[config.mk]
export PLATFORM = asap7
export DESIGN_NAME = country_sensor_if
export DESIGN_NICKNAME = d
export VERILOG_FILES = /design/src/rtl/country_sensor_if.sv
export SDC_FILE = /design/constraint.sdc
export NUM_CORES = 1
export LEC_CHECK = 0
export ABC_AREA = 1
export BUFFER_PORTS_ARGS = -buffer_cell BUFx2_ASAP7_75t_R
export CAP_MARGIN = 10
export CORE_MARGIN = 1.2
export CORE_UTILIZATION = 49
export CORNER = WC
export CTS_CLUSTER_SIZE = 28
export DETAILED_ROUTE_END_ITERATION = 16
export PLACE_DENSITY = 0.8
export SETUP_SLACK_MARGIN = 50.0
export SLEW_MARGIN = 15
export SYNTH_ARGS = -nofsm -noshare
export SYNTH_HDL_FRONTEND = slang
export SYNTH_SLANG_ARGS = --single-unit
[constraint.sdc]
# times in ps, capacitances in fF
create_clock -name clk -period 395 [get_ports clk]
set_input_delay 19.75 -clock clk [delete_from_list [all_inputs] [get_ports clk]]
set_output_delay 19.75 -clock clk [all_outputs]
set_load 3 [all_outputs]
[src/rtl/country_sensor_if.sv]
`default_nettype none
// ============================================================================
// Module      : country_sensor_if
// Description : Country-road vehicle detector conditioning. Synchronizes and
//               debounces the loop contact, queues arrivals, retires one
//               vehicle per departure interval while the country light is
//               GREEN, and raises X while vehicles are waiting.
// Revision    : 1.0 - initial release
// ============================================================================
module country_sensor_if #(
  parameter int DEBOUNCE      = 4,
  parameter int DEPART_CYCLES = 8,
  parameter int CNT_W         = 4
) (
  input  logic             clk,
  input  logic             clear,
  input  logic             loop_raw,
  input  logic [1:0]       cntry,
  output logic             X,
  output logic [CNT_W-1:0] queue_count,
  output logic             overflow
);

  localparam int DB_W  = (DEBOUNCE > 1) ? $clog2(DEBOUNCE) : 1;
  localparam int DEP_W = (DEPART_CYCLES > 1) ? $clog2(DEPART_CYCLES) : 1;

  localparam logic [DB_W-1:0]  c_db_last  = DB_W'(DEBOUNCE - 1);
  localparam logic [DEP_W-1:0] c_dep_last = DEP_W'(DEPART_CYCLES - 1);
  localparam logic [CNT_W-1:0] c_q_max    = {CNT_W{1'b1}};
  localparam logic [1:0]       c_green    = 2'd2;

  logic             r_sync1;
  logic             r_loop_s;
  logic             r_loop_db;
  logic [DB_W-1:0]  r_db_cnt;
  logic             r_arrival;
  logic [DEP_W-1:0] r_dep_cnt;
  logic [CNT_W-1:0] r_queue_count;
  logic             r_overflow;

  logic             w_db_diff;
  logic             w_db_accept;
  logic             w_q_nonzero;
  logic             w_run;
  logic             w_depart;

  // A new level is accepted once it has differed for DEBOUNCE consecutive samples
  assign w_db_diff   = (r_loop_s != r_loop_db);
  assign w_db_accept = w_db_diff && (r_db_cnt == c_db_last);

  // The timer only advances while GREEN with someone waiting; its last count retires a vehicle
  assign w_q_nonzero = |r_queue_count;
  assign w_run       = (cntry == c_green) && w_q_nonzero;
  assign w_depart    = w_run && (r_dep_cnt == c_dep_last);

  // Two-flop synchronizer for the asynchronous loop contact
  always_ff @(posedge clk or posedge clear) begin
    if (clear) begin
      r_sync1  <= 1'b0;
      r_loop_s <= 1'b0;
    end else begin
      r_sync1  <= loop_raw;
      r_loop_s <= r_sync1;
    end
  end

  // Debounce: any return to the accepted level restarts the count
  always_ff @(posedge clk or posedge clear) begin
    if (clear) begin
      r_loop_db <= 1'b0;
      r_db_cnt  <= '0;
    end else if (!w_db_diff) begin
      r_db_cnt  <= '0;
    end else if (w_db_accept) begin
      r_loop_db <= r_loop_s;
      r_db_cnt  <= '0;
    end else begin
      r_db_cnt  <= r_db_cnt + 1'b1;
    end
  end

  // One-cycle arrival pulse on an accepted rising level only
  always_ff @(posedge clk or posedge clear) begin
    if (clear) begin
      r_arrival <= 1'b0;
    end else begin
      r_arrival <= w_db_accept && r_loop_s;
    end
  end

  // Departure timer; a partial interval is dropped whenever the run condition lapses
  always_ff @(posedge clk or posedge clear) begin
    if (clear) begin
      r_dep_cnt <= '0;
    end else if (!w_run || w_depart) begin
      r_dep_cnt <= '0;
    end else begin
      r_dep_cnt <= r_dep_cnt + 1'b1;
    end
  end

  // Queue bookkeeping; simultaneous arrival and departure cancel out
  always_ff @(posedge clk or posedge clear) begin
    if (clear) begin
      r_queue_count <= '0;
      r_overflow    <= 1'b0;
    end else begin
      case ({r_arrival, w_depart})
        2'b10: begin
          if (r_queue_count == c_q_max) begin
            r_overflow <= 1'b1;
          end else begin
            r_queue_count <= r_queue_count + 1'b1;
          end
        end
        2'b01:   r_queue_count <= r_queue_count - 1'b1;
        default: r_queue_count <= r_queue_count;
      endcase
    end
  end

  assign X           = w_q_nonzero;
  assign queue_count = r_queue_count;
  assign overflow    = r_overflow;

endmodule
`default_nettype wire

* Word-level counts from Yosys, hierarchy flattened
Cells that the tools add are included.
Word-level totals: register bits 14, input bits 5, output and inout bits 6, word-level logic and storage cells 36
Cells by class: add/subtract/negate cells 4, equal/unequal tests 8, muxes and demuxes 5, reductions and logical operators 11
Operators by type and width (count):
- 4-bit case mux with 2 select lines | 1
- 2-bit equality test (second input constant) | 3
- 2-bit AND reduction | 3
- 4-bit by 1-bit adder with 4-bit output (second input constant) | 1
- 4-bit equality test (second input constant) | 1
- 1-bit logical AND | 4
- 2-bit two-way mux | 2
- 4-bit two-way mux | 1
- 4-bit OR reduction | 1
- 4-bit by 1-bit subtractor with 4-bit output (second input constant) | 1
- 3-bit by 1-bit adder with 3-bit output (second input constant) | 1
- 3-bit equality test (second input constant) | 1
- 3-bit two-way mux | 1
- 2-bit by 1-bit adder with 2-bit output (second input constant) | 1
- 2-bit by 1-bit equality test with 1-bit output (second input constant) | 1
- 2-bit inequality test (second input constant) | 1
- 2-bit nonzero test | 1
- 1-bit logical NOT | 1
- 1-bit logical OR | 1
- 1-bit inequality test | 1

* Depth between registers and ports, before layout
Gate-level depths: netlist (run 1).
word-level depth 6, gate-level depth with buffers 9

* Worst setup path after synthesis (run 1)
OpenSTA, ideal clock, no wires.
path type register to register, from reg r_queue_count[2] (netlist: queue_count[2]), to reg r_queue_count[2] (netlist: queue_count[2]), library setup time 34.7 ps, arrival time 356.5 ps, setup slack 3.7 ps, cell stages (with the launch flop) 9, path buffers 0, clock period less this slack 391.3 ps, path through DFFASRHQNx1 NAND2x2 OAI21x1 NOR3x2 FAx1 INVx1 AO21x1 NAND2x1 XOR2x2
On the way: word-level cells in the longest chain between the ends 6, elaborated cells between the ends (all ways) 13
Ends and longest elaborated chain:
- from (decl) | RTL line 38 | logic [CNT_W-1:0] r_queue_count;
- from (signal assigned) | RTL line 113 | r_queue_count <= r_queue_count + 1'b1;
- from (signal assigned) | RTL line 116 | 2'b01: r_queue_count <= r_queue_count - 1'b1;
- from (signal assigned) | RTL line 117 | default: r_queue_count <= r_queue_count;
- branches (longest 6 deep; another with 4-bit by 1-bit adder with 4-bit output)
Several ways; the timed one is not identified. The select of a mux whose other input is x is not followed. A chain may end at the register's enable or synchronous reset.

* Worst setup path in the final report (run 1)
from reg r_queue_count[2] (netlist: queue_count[2]), to reg r_queue_count[3] (netlist: queue_count[3])
Same word-level chain as after synthesis.

==> results of run 1 <==
synthesized netlist by cell type:
cell type,n
XOR2x2,2
NOR3x2,1
OR3x1,1
DFFASRHQNx1,14
FAx1,1
OAI21x1,2
NOR2x1,7
INVx2,3
AOI21x1,4
XNOR2x2,1
AO21x2,1
NOR2x2,1
TIEHIx1,1
NAND3x1,1
AND3x1,4
OR3x2,1
AND2x2,4
NOR3x1,1
NAND2x1,9
AO21x1,4
INVx1,16
NAND2x2,2
OR2x2,1
sequential cells by signal, summed over array words and instances, names as in the netlist:
| name | count |
|---|---|
| queue_count | 4 |
| r_db_cnt | 2 |
| r_sync1 | 1 |
| r_dep_cnt | 3 |
| r_loop_s | 1 |
| r_arrival | 1 |
| r_loop_db | 1 |
| overflow | 1 |
layout make-up:
class / instances / share of cell area
Sequential cell: 14 / 0.342
Clock buffer: 4 / 0.0254
Timing Repair Buffer: 28 / 0.133
Multi-Input combinational cell: 48 / 0.340
Inverter: 19 / 0.0564
Tap cell: 34 / 0.0640
Tie cell: 14 / 0.0395
where the power goes:
group          leakage (nW)  switching [mW]  internal, mW  total [mW]
combinational           106          0.0382        0.0372      0.0755
sequential             30.3         0.00849        0.0385      0.0470
clock                  6.13          0.0102        0.0127      0.0229
total                   143          0.0569        0.0884       0.145
kinds of logic after synthesis:
family,Yosys count
AND/OR/NAND/NOR,33
AO/OA/AOI/OAI,11
adder cells (fa/ha/maj),1
buffers and inverters,19
flip-flops,14
XOR/XNOR,3
other,1
worst min-delay path by stage:
| stage | from | end | slack (ps) | depth (start not counted) |
|---|---|---|---|---|
| detailed placement | loop_raw | r_sync1 | 27 | 1 |
| floorplan | loop_raw | r_sync1 | 0.9 | 0 |
| global placement | loop_raw | r_sync1 | 27 | 1 |
| CTS | loop_raw | r_sync1 | 3 | 3 |
| global route | loop_raw | r_sync1 | 1 | 3 |
| finish | loop_raw | r_sync1 | 5 | 3 |
metal layers:
metal | vias to the layer above | track usage | share of wire
M6 | 0 | 0 | 0
M7 | - | 0 | 0
M4 | 10 | 0.0130 | 0.052
M1 | 318 | - | -
M5 | 0 | 0.0200 | 0.031
M2 | 432 | 0.0987 | 0.35
M3 | 28 | 0.119 | 0.57
worst register-to-register path: cells and delay by family (launching register included):
kind | cells | stage delay, ps
AOI/OAI and AO/OA | 1 | 51
buffers and inverters | 2 | 63
DFF | 1 | 117
and+or+nand+nor | 4 | 138
placed cells by master, fill, tap and decap left out:
| cell | n |
|---|---|
| BUFx2 | 30 |
| INVx1 | 16 |
| DFFASRHQNx1 | 14 |
| TIEHIx1 | 14 |
| NAND2x1 | 9 |
| NOR2x1 | 7 |
| AND2x2 | 4 |
| AOI21x1 | 4 |
| AO21x1 | 4 |
| AND3x1 | 4 |
| INVx2 | 3 |
| NAND2x2 | 2 |
| OAI21x1 | 2 |
| XOR2x2 | 2 |
| OR2x2 | 1 |
| OR3x1 | 1 |
| OR3x2 | 1 |
| NOR3x2 | 1 |
| AO21x2 | 1 |
| NAND3x1 | 1 |
| NOR3x1 | 1 |
| NOR2x2 | 1 |
| XNOR2x2 | 1 |
| FAx1 | 1 |
| BUFx8 | 1 |
| BUFx3 | 1 |
metrics by stage:
step	hold slack [ps]	total power, mW	TNS (ps)	setup WS, ps
after global routing	1.47	0.152	-21.4	-14.0
final	5.24	0.145	-0.894	-0.894
after CTS	2.64	0.145	0	4.54
after floorplan	0.893	0.100	0	5.54
after global placement	26.7	0.116	0	8.59
after detailed placement	26.9	0.117	-0.230	-0.230
what timing repair did:
item,4_1_cts,5_1_grt
setup buffers,3,3
hold buffers,3,0
endpoints found under the setup margin,4,4
pin swaps,1,5
endpoints found under the hold margin,15,0
==> impl_results.md, run 1 <==
* Status: finished, violations left
* Failing checks: setup timing
* Yosys top cell area share at 0.462
* Area growth from synthesis to layout at 34.9%
* Post-synthesis xor/xnor area fraction at 0.0419
* CTS tree: done
* Synth area leaders: DFFASRHQNx1, NAND2x1, INVx1
* Crit path max-delay family: simple AND/OR/NAND/NOR gates
* Adder-Cell Fraction of Synth Area at 0.0178
* Final worst-path cycle share at 1.00
* Share of layout cells above drive strength 1 at 0.386
* First-pass detailed-route iteration total at 2
* Worst setup path startpoint: queue_count[2]
* Netlist cell types at 23
* Fin nets at 134
* Largest net degree at the start of global routing at 15
* Final Setup Violations at 1
* Reg2reg start: queue_count[2]
* Final Hold Vio Count at 0
* Gr usage total at 0.0518
* Max_cap viols at 0
* WL final at 191 µm
* Placed cell count at 148
* Setup CP Type: reg -> reg
* Num rows at 17
* DR vias at 788
* Setup ws final at -0.894 ps
* FF+latch area at 5.31 µm²
* Crit end category: register
* Arr. time, crit path at 430 ps
* CP Max Fanout at 5
* # fillers at 107
* Post-Place Cell Area at 14.4 µm²
* Seq/Total Area, Yosys at 0.462
* DR WL/cell at 1.19 µm
* H-tree levels at 1
* Initial core utilization at 0.527
* Peak per-stage delay on the critical path at 117 ps
* Final Cell Area at 15.5 µm²
* Synthesized flop and latch total at 14
* Routed Antenna Nets at 0
* Pwr/cell area at 9380 mW/mm²
* Startpoint types: register
* Area of the multi-input gates at 5.26 µm²
* Cell Area, Synth at 11.5 µm²
* Remaining Overflow, GRT at 0
* Fmax at 2.53 GHz
* Max Root-Sink Buffers at 2
* IO Port Bufs at 10
* CP Capture Point: queue_count[3]
* Fin util at 0.711
* M3 WL at 108 µm
* Worst-Margin Slew at 180 ps
* Clk Latency, worst-skew pair at 61 ps
* RSZ-0062 raised after global routing: true
* Routed vias/inst at 4.89
* Min Clock Period, post-route at 396 ps
* Vias in the first global route at 849
* Crit path buf inv count at 2
* Crit. path cell count at 7
* Post-synthesis compound-gate area fraction at 0.100
* Detailed-route DRC error count at 0
* Max transition margin at 0.437
* Class of the worst hold path: in -> reg
* Final Max Slew Viols at 0
* Biggest area consumer among synthesized cells: DFFASRHQNx1
* I/O Pins at 11
* Routability cong. at 0.473
* Die X-Extent at 7.24 µm
* Simple-Gate Fraction of Synth Area at 0.298
* Crit-path cells: BUFx3 -> OR3x1 -> INVx1 -> NAND2x1 -> AOI21x1 -> NOR3x1 -> NOR2x2
* Worst-path clk slew at 38 ps
* Clock Tree Root: BUFx2
* Core Area at 21.8 µm²
* Max Clock Skew at 4.26 ps
* Die Area at 52.4 µm²
* Leakage at 143 nW
* Fin cells at 161
* WL M4 at 10 µm
* Ys Warns at 1
* Cells after synthesis at 82
* Largest family of logic cells by synthesized area: simple AND/OR/NAND/NOR gates
* VDD IR max at 4.49 mV
* R2r endpoint: queue_count[3]
* Avg Cell Area, Syn at 0.140 µm²
* Critical path's slowest cell: DFFASRHQNx1
* Post-CTS Resized at 0
* First-pass GRT wire length at 348 µm
* CTS Sinks at 14
* Die height at 7.24 µm
* Total CTS buffers at 3
* Final HPWL DP at 148 µm
* Iter 0 DRT Violations at 5
* Number of antenna diodes at 0
* Critical path required time at 429 ps
* R2R setup slack at -0.9 ps
* Reg2Reg Depth at 7
* M2 WL at 66 µm
Note: power is estimated with default switching activity, not from simulation.
==> inputs of run 2 (changes only) <==
Settings changed: ABC_AREA 1 to not set, PLACE_DENSITY 0.8 to 0.81.
==> impl_results.md, run 2 <==
* Status: finished, violations left
* Failing checks: setup timing
* Yosys top cell area share at 0.544 (+0.0822)
* Pwr/cell area at 8300 mW/mm² (-12%)
* DR WL/cell at 1.20 µm (+1.5%)
* Sw Share at 0.344 (-0.0479)
* Die Area at 47.1 µm² (-10%)
* Avg Cell Area, Syn at 0.157 µm² (+12%)
* Final Max Slew Viols at 0 (unchanged)
* Placed cell count at 126 (-15%)
* Routed Antenna Nets at 0 (unchanged)
* Biggest area consumer among synthesized cells: DFFASRHQNx1
* Most frequent cell after synthesis: DFFASRHQNx1
* Worst-Margin Slew at 175 ps (-5.20 ps)
* Asr flop ratio synth at 1.00 (unchanged)
* Seq/Total Area, Yosys at 0.544 (+0.0822)
* FF+latch area at 5.31 µm² (unchanged)
* Vias in the first global route at 653 (-23%)
* Crit end category: register
* Core Area at 17.7 µm² (-19%)
* Largest net degree at the start of global routing at 15 (unchanged)
* Post-synth top cells: DFFASRHQNx1, INVx1, AND3x1, AND2x2
* Worst-path clk slew at 40 ps (about the same)
* Critical path required time at 434 ps (+4 ps)
* Ys flop type: DFFASRHQNx1
* Most common cell after layout, fill and taps aside: BUFx2
* Fin cells at 137 (-15%)
* Netlist cell types at 21 (-8.7%)
* Synthesized flop and latch total at 14 (unchanged)
* Pint at 75.4 µW (-15%)
* Area growth from synthesis to layout at 42.0%
* CTS Sinks at 14 (unchanged)
* WL M4 at 14 µm (+40%)
* Post-Place Cell Area at 12.7 µm² (-12%)
* Initial core utilization at 0.551 (+0.0239)
* Max transition margin at 0.454 (+0.0162)
* Routability cong. at 0.477 (+0.78%)
* Combinational power share at 0.424 (-0.095)
* Final HPWL DP at 125 µm (-16%)
* Die height at 6.86 µm (-5.3%)
* Arr. time, crit path at 485 ps (+55 ps)
* H-tree levels at 1 (unchanged)
* M2 WL at 63 µm (-4.5%)
* DR vias at 684 (-13%)
* Synth area leaders: DFFASRHQNx1, INVx1, XOR2x2
* Remaining Overflow, GRT at 0 (unchanged)
* Class of the worst hold path: in -> reg
* Total CTS buffers at 3 (unchanged)
* Share of layout cells above drive strength 1 at 0.449 (+0.0628)
* Iter 0 DRT Violations at 15 (+10)
* Fin nets at 114 (-15%)
* Final worst-path cycle share at 1.13 (+0.127)
* Final Cell Area at 13.9 µm² (-11%)
* Routed vias/inst at 4.99 (+2.0%)
* M3 WL at 81 µm (-25%)
* Cell Area, Synth at 9.75 µm² (-15%)
* Min Clock Period, post-route at 446 ps (+50.1 ps)
* Gr usage total at 0.0451 (-0.00670)
* VDD IR max at 2.41 mV (-46%)
* Cells after synthesis at 62 (-24%)
* CP Max Fanout at 2 (-3)
* First-pass GRT wire length at 281 µm (-19%)
* Clock Tree Root: BUFx2
* Pwr Total at 115 µW (-21%)
* Num rows at 15 (-2)
* Sequential share of power at 0.377 (+0.054)
* Final Hold Vio Count at 0 (unchanged)
* CTS tree: done
* Ys Warns at 1 (unchanged)
* Setup ws final at -51.0 ps (-50.1 ps)
* RSZ-0062 raised after global routing: true
* I/O Pins at 11 (unchanged)
* WL final at 165 µm (-14%)
* IO Port Bufs at 10 (unchanged)
* Max Root-Sink Buffers at 2 (unchanged)
* Psw at 39.5 µW (-31%)
* Die X-Extent at 6.86 µm (-5.3%)
* # fillers at 86 (-20%)
* Max FFs per register at 4 (unchanged)
* Max Clock Skew at 5.54 ps (+1.28 ps)
* Final Setup Violations at 3 (+2)
* Worst hold slack at 4.75 ps (-0.493 ps)
* Area of the multi-input gates at 3.91 µm² (-26%)
* Commonest non-fill, non-tap cells in the layout: BUFx2, DFFASRHQNx1, TIEHIx1
* Number of antenna diodes at 0 (unchanged)
* Fmax at 2.24 GHz (-11%)
* Clk Latency, worst-skew pair at 62 ps (about the same)
* Clock Power Share at 0.199 (+0.041)
* Setup CP Type: reg -> reg
* Detailed-route DRC error count at 0 (unchanged)
* Max_cap viols at 0 (unchanged)
* Leakage at 143 nW (+0.17%)
* Startpoint types: register
* First-pass detailed-route iteration total at 2 (unchanged)
==> run 2: stage by stage <==
stage	setup WS (ps)	utilization	TNS [ps]
6_report	-51.0	0.782	-85.3
5_1_grt	-65.3	0.782	-116
4_1_cts	-48.7	0.757	-60.9
3_3_place_gp	-41.6	0.719	-41.6
3_5_place_dp	-50.6	0.719	-53.7
2_1_floorplan	-81.7	-	-109
==> run 2: what timing repair did <==
action,CTS,global route
setup buffers,1,3
setup endpoints to repair,4,4
hold buffers,3,0
gates resized for setup,0,6
hold endpoints to repair,15,0
pin swaps,3,2
==> run 2: kinds of logic (layout without fill, tap and decap cells) <==
| kind of cell | after synthesis | after routing | synth area share |
|---|---|---|---|
| buf+inv | 13 | 45 | 0.0583 |
| compound gates | 9 | 9 | 0.103 |
| xor+xnor | 5 | 5 | 0.0852 |
| flops | 14 | 14 | 0.544 |
| fa+ha+maj | 1 | 1 | 0.0209 |
| other cells | 1 | 14 | 0.00448 |
| simple gates | 19 | 19 | 0.184 |
==> run 2: critical path, stage by stage (launching register included) <==
cell and delay (ps):
DFFASRHQNx1 101, OR3x1 55, OR4x2 74, NOR2x2 22, FAx1 32, INVx1 21, AND4x2 51, AO21x1 31
XNOR2x1 33
==> run 2: area by class of cell <==
cell class              instances  area share
multi-input cells              34       0.282
repair buffers                 28       0.158
tie cells                      14      0.0442
well taps                      30      0.0632
inverters                      13      0.0411
flip-flops and latches         14       0.383
clock buffers                   4      0.0284
==> run 2: metal layers <==
layer,GRT usage,up-vias,part of all wire
M1,-,265,-
M2,0.0979,366,0.38
M3,0.0879,42,0.49
M4,0.0163,11,0.085
M5,0.0184,0,0.042
M6,0,0,0
M7,0,-,0
==> run 2: final timing paths <==
kind                               from        endpoint  slack [ps]  depth (start not counted)
setup / recovery           r_dep_cnt[0]  queue_count[2]         -51                          8
hold / removal                 cntry[1]    r_dep_cnt[2]           5                          3
setup reg to reg           r_dep_cnt[0]  queue_count[2]         -51                          8
hold reg to reg                 r_sync1        r_loop_s          69                          1
max in group asynchronous         clear  queue_count[1]         333                          3
min in group asynchronous         clear    r_dep_cnt[2]          19                          3
==> run 2: power groups by stage <==
stage / clock network, mW / logic (mW) / registers [mW]
detailed placement: 0 / 0.0451 / 0.0440
floorplan: 0 / 0.0307 / 0.0462
global placement: 0 / 0.0445 / 0.0439
CTS: 0.0230 / 0.0468 / 0.0434
finish: 0.0229 / 0.0487 / 0.0434
global route: 0.0243 / 0.0516 / 0.0438
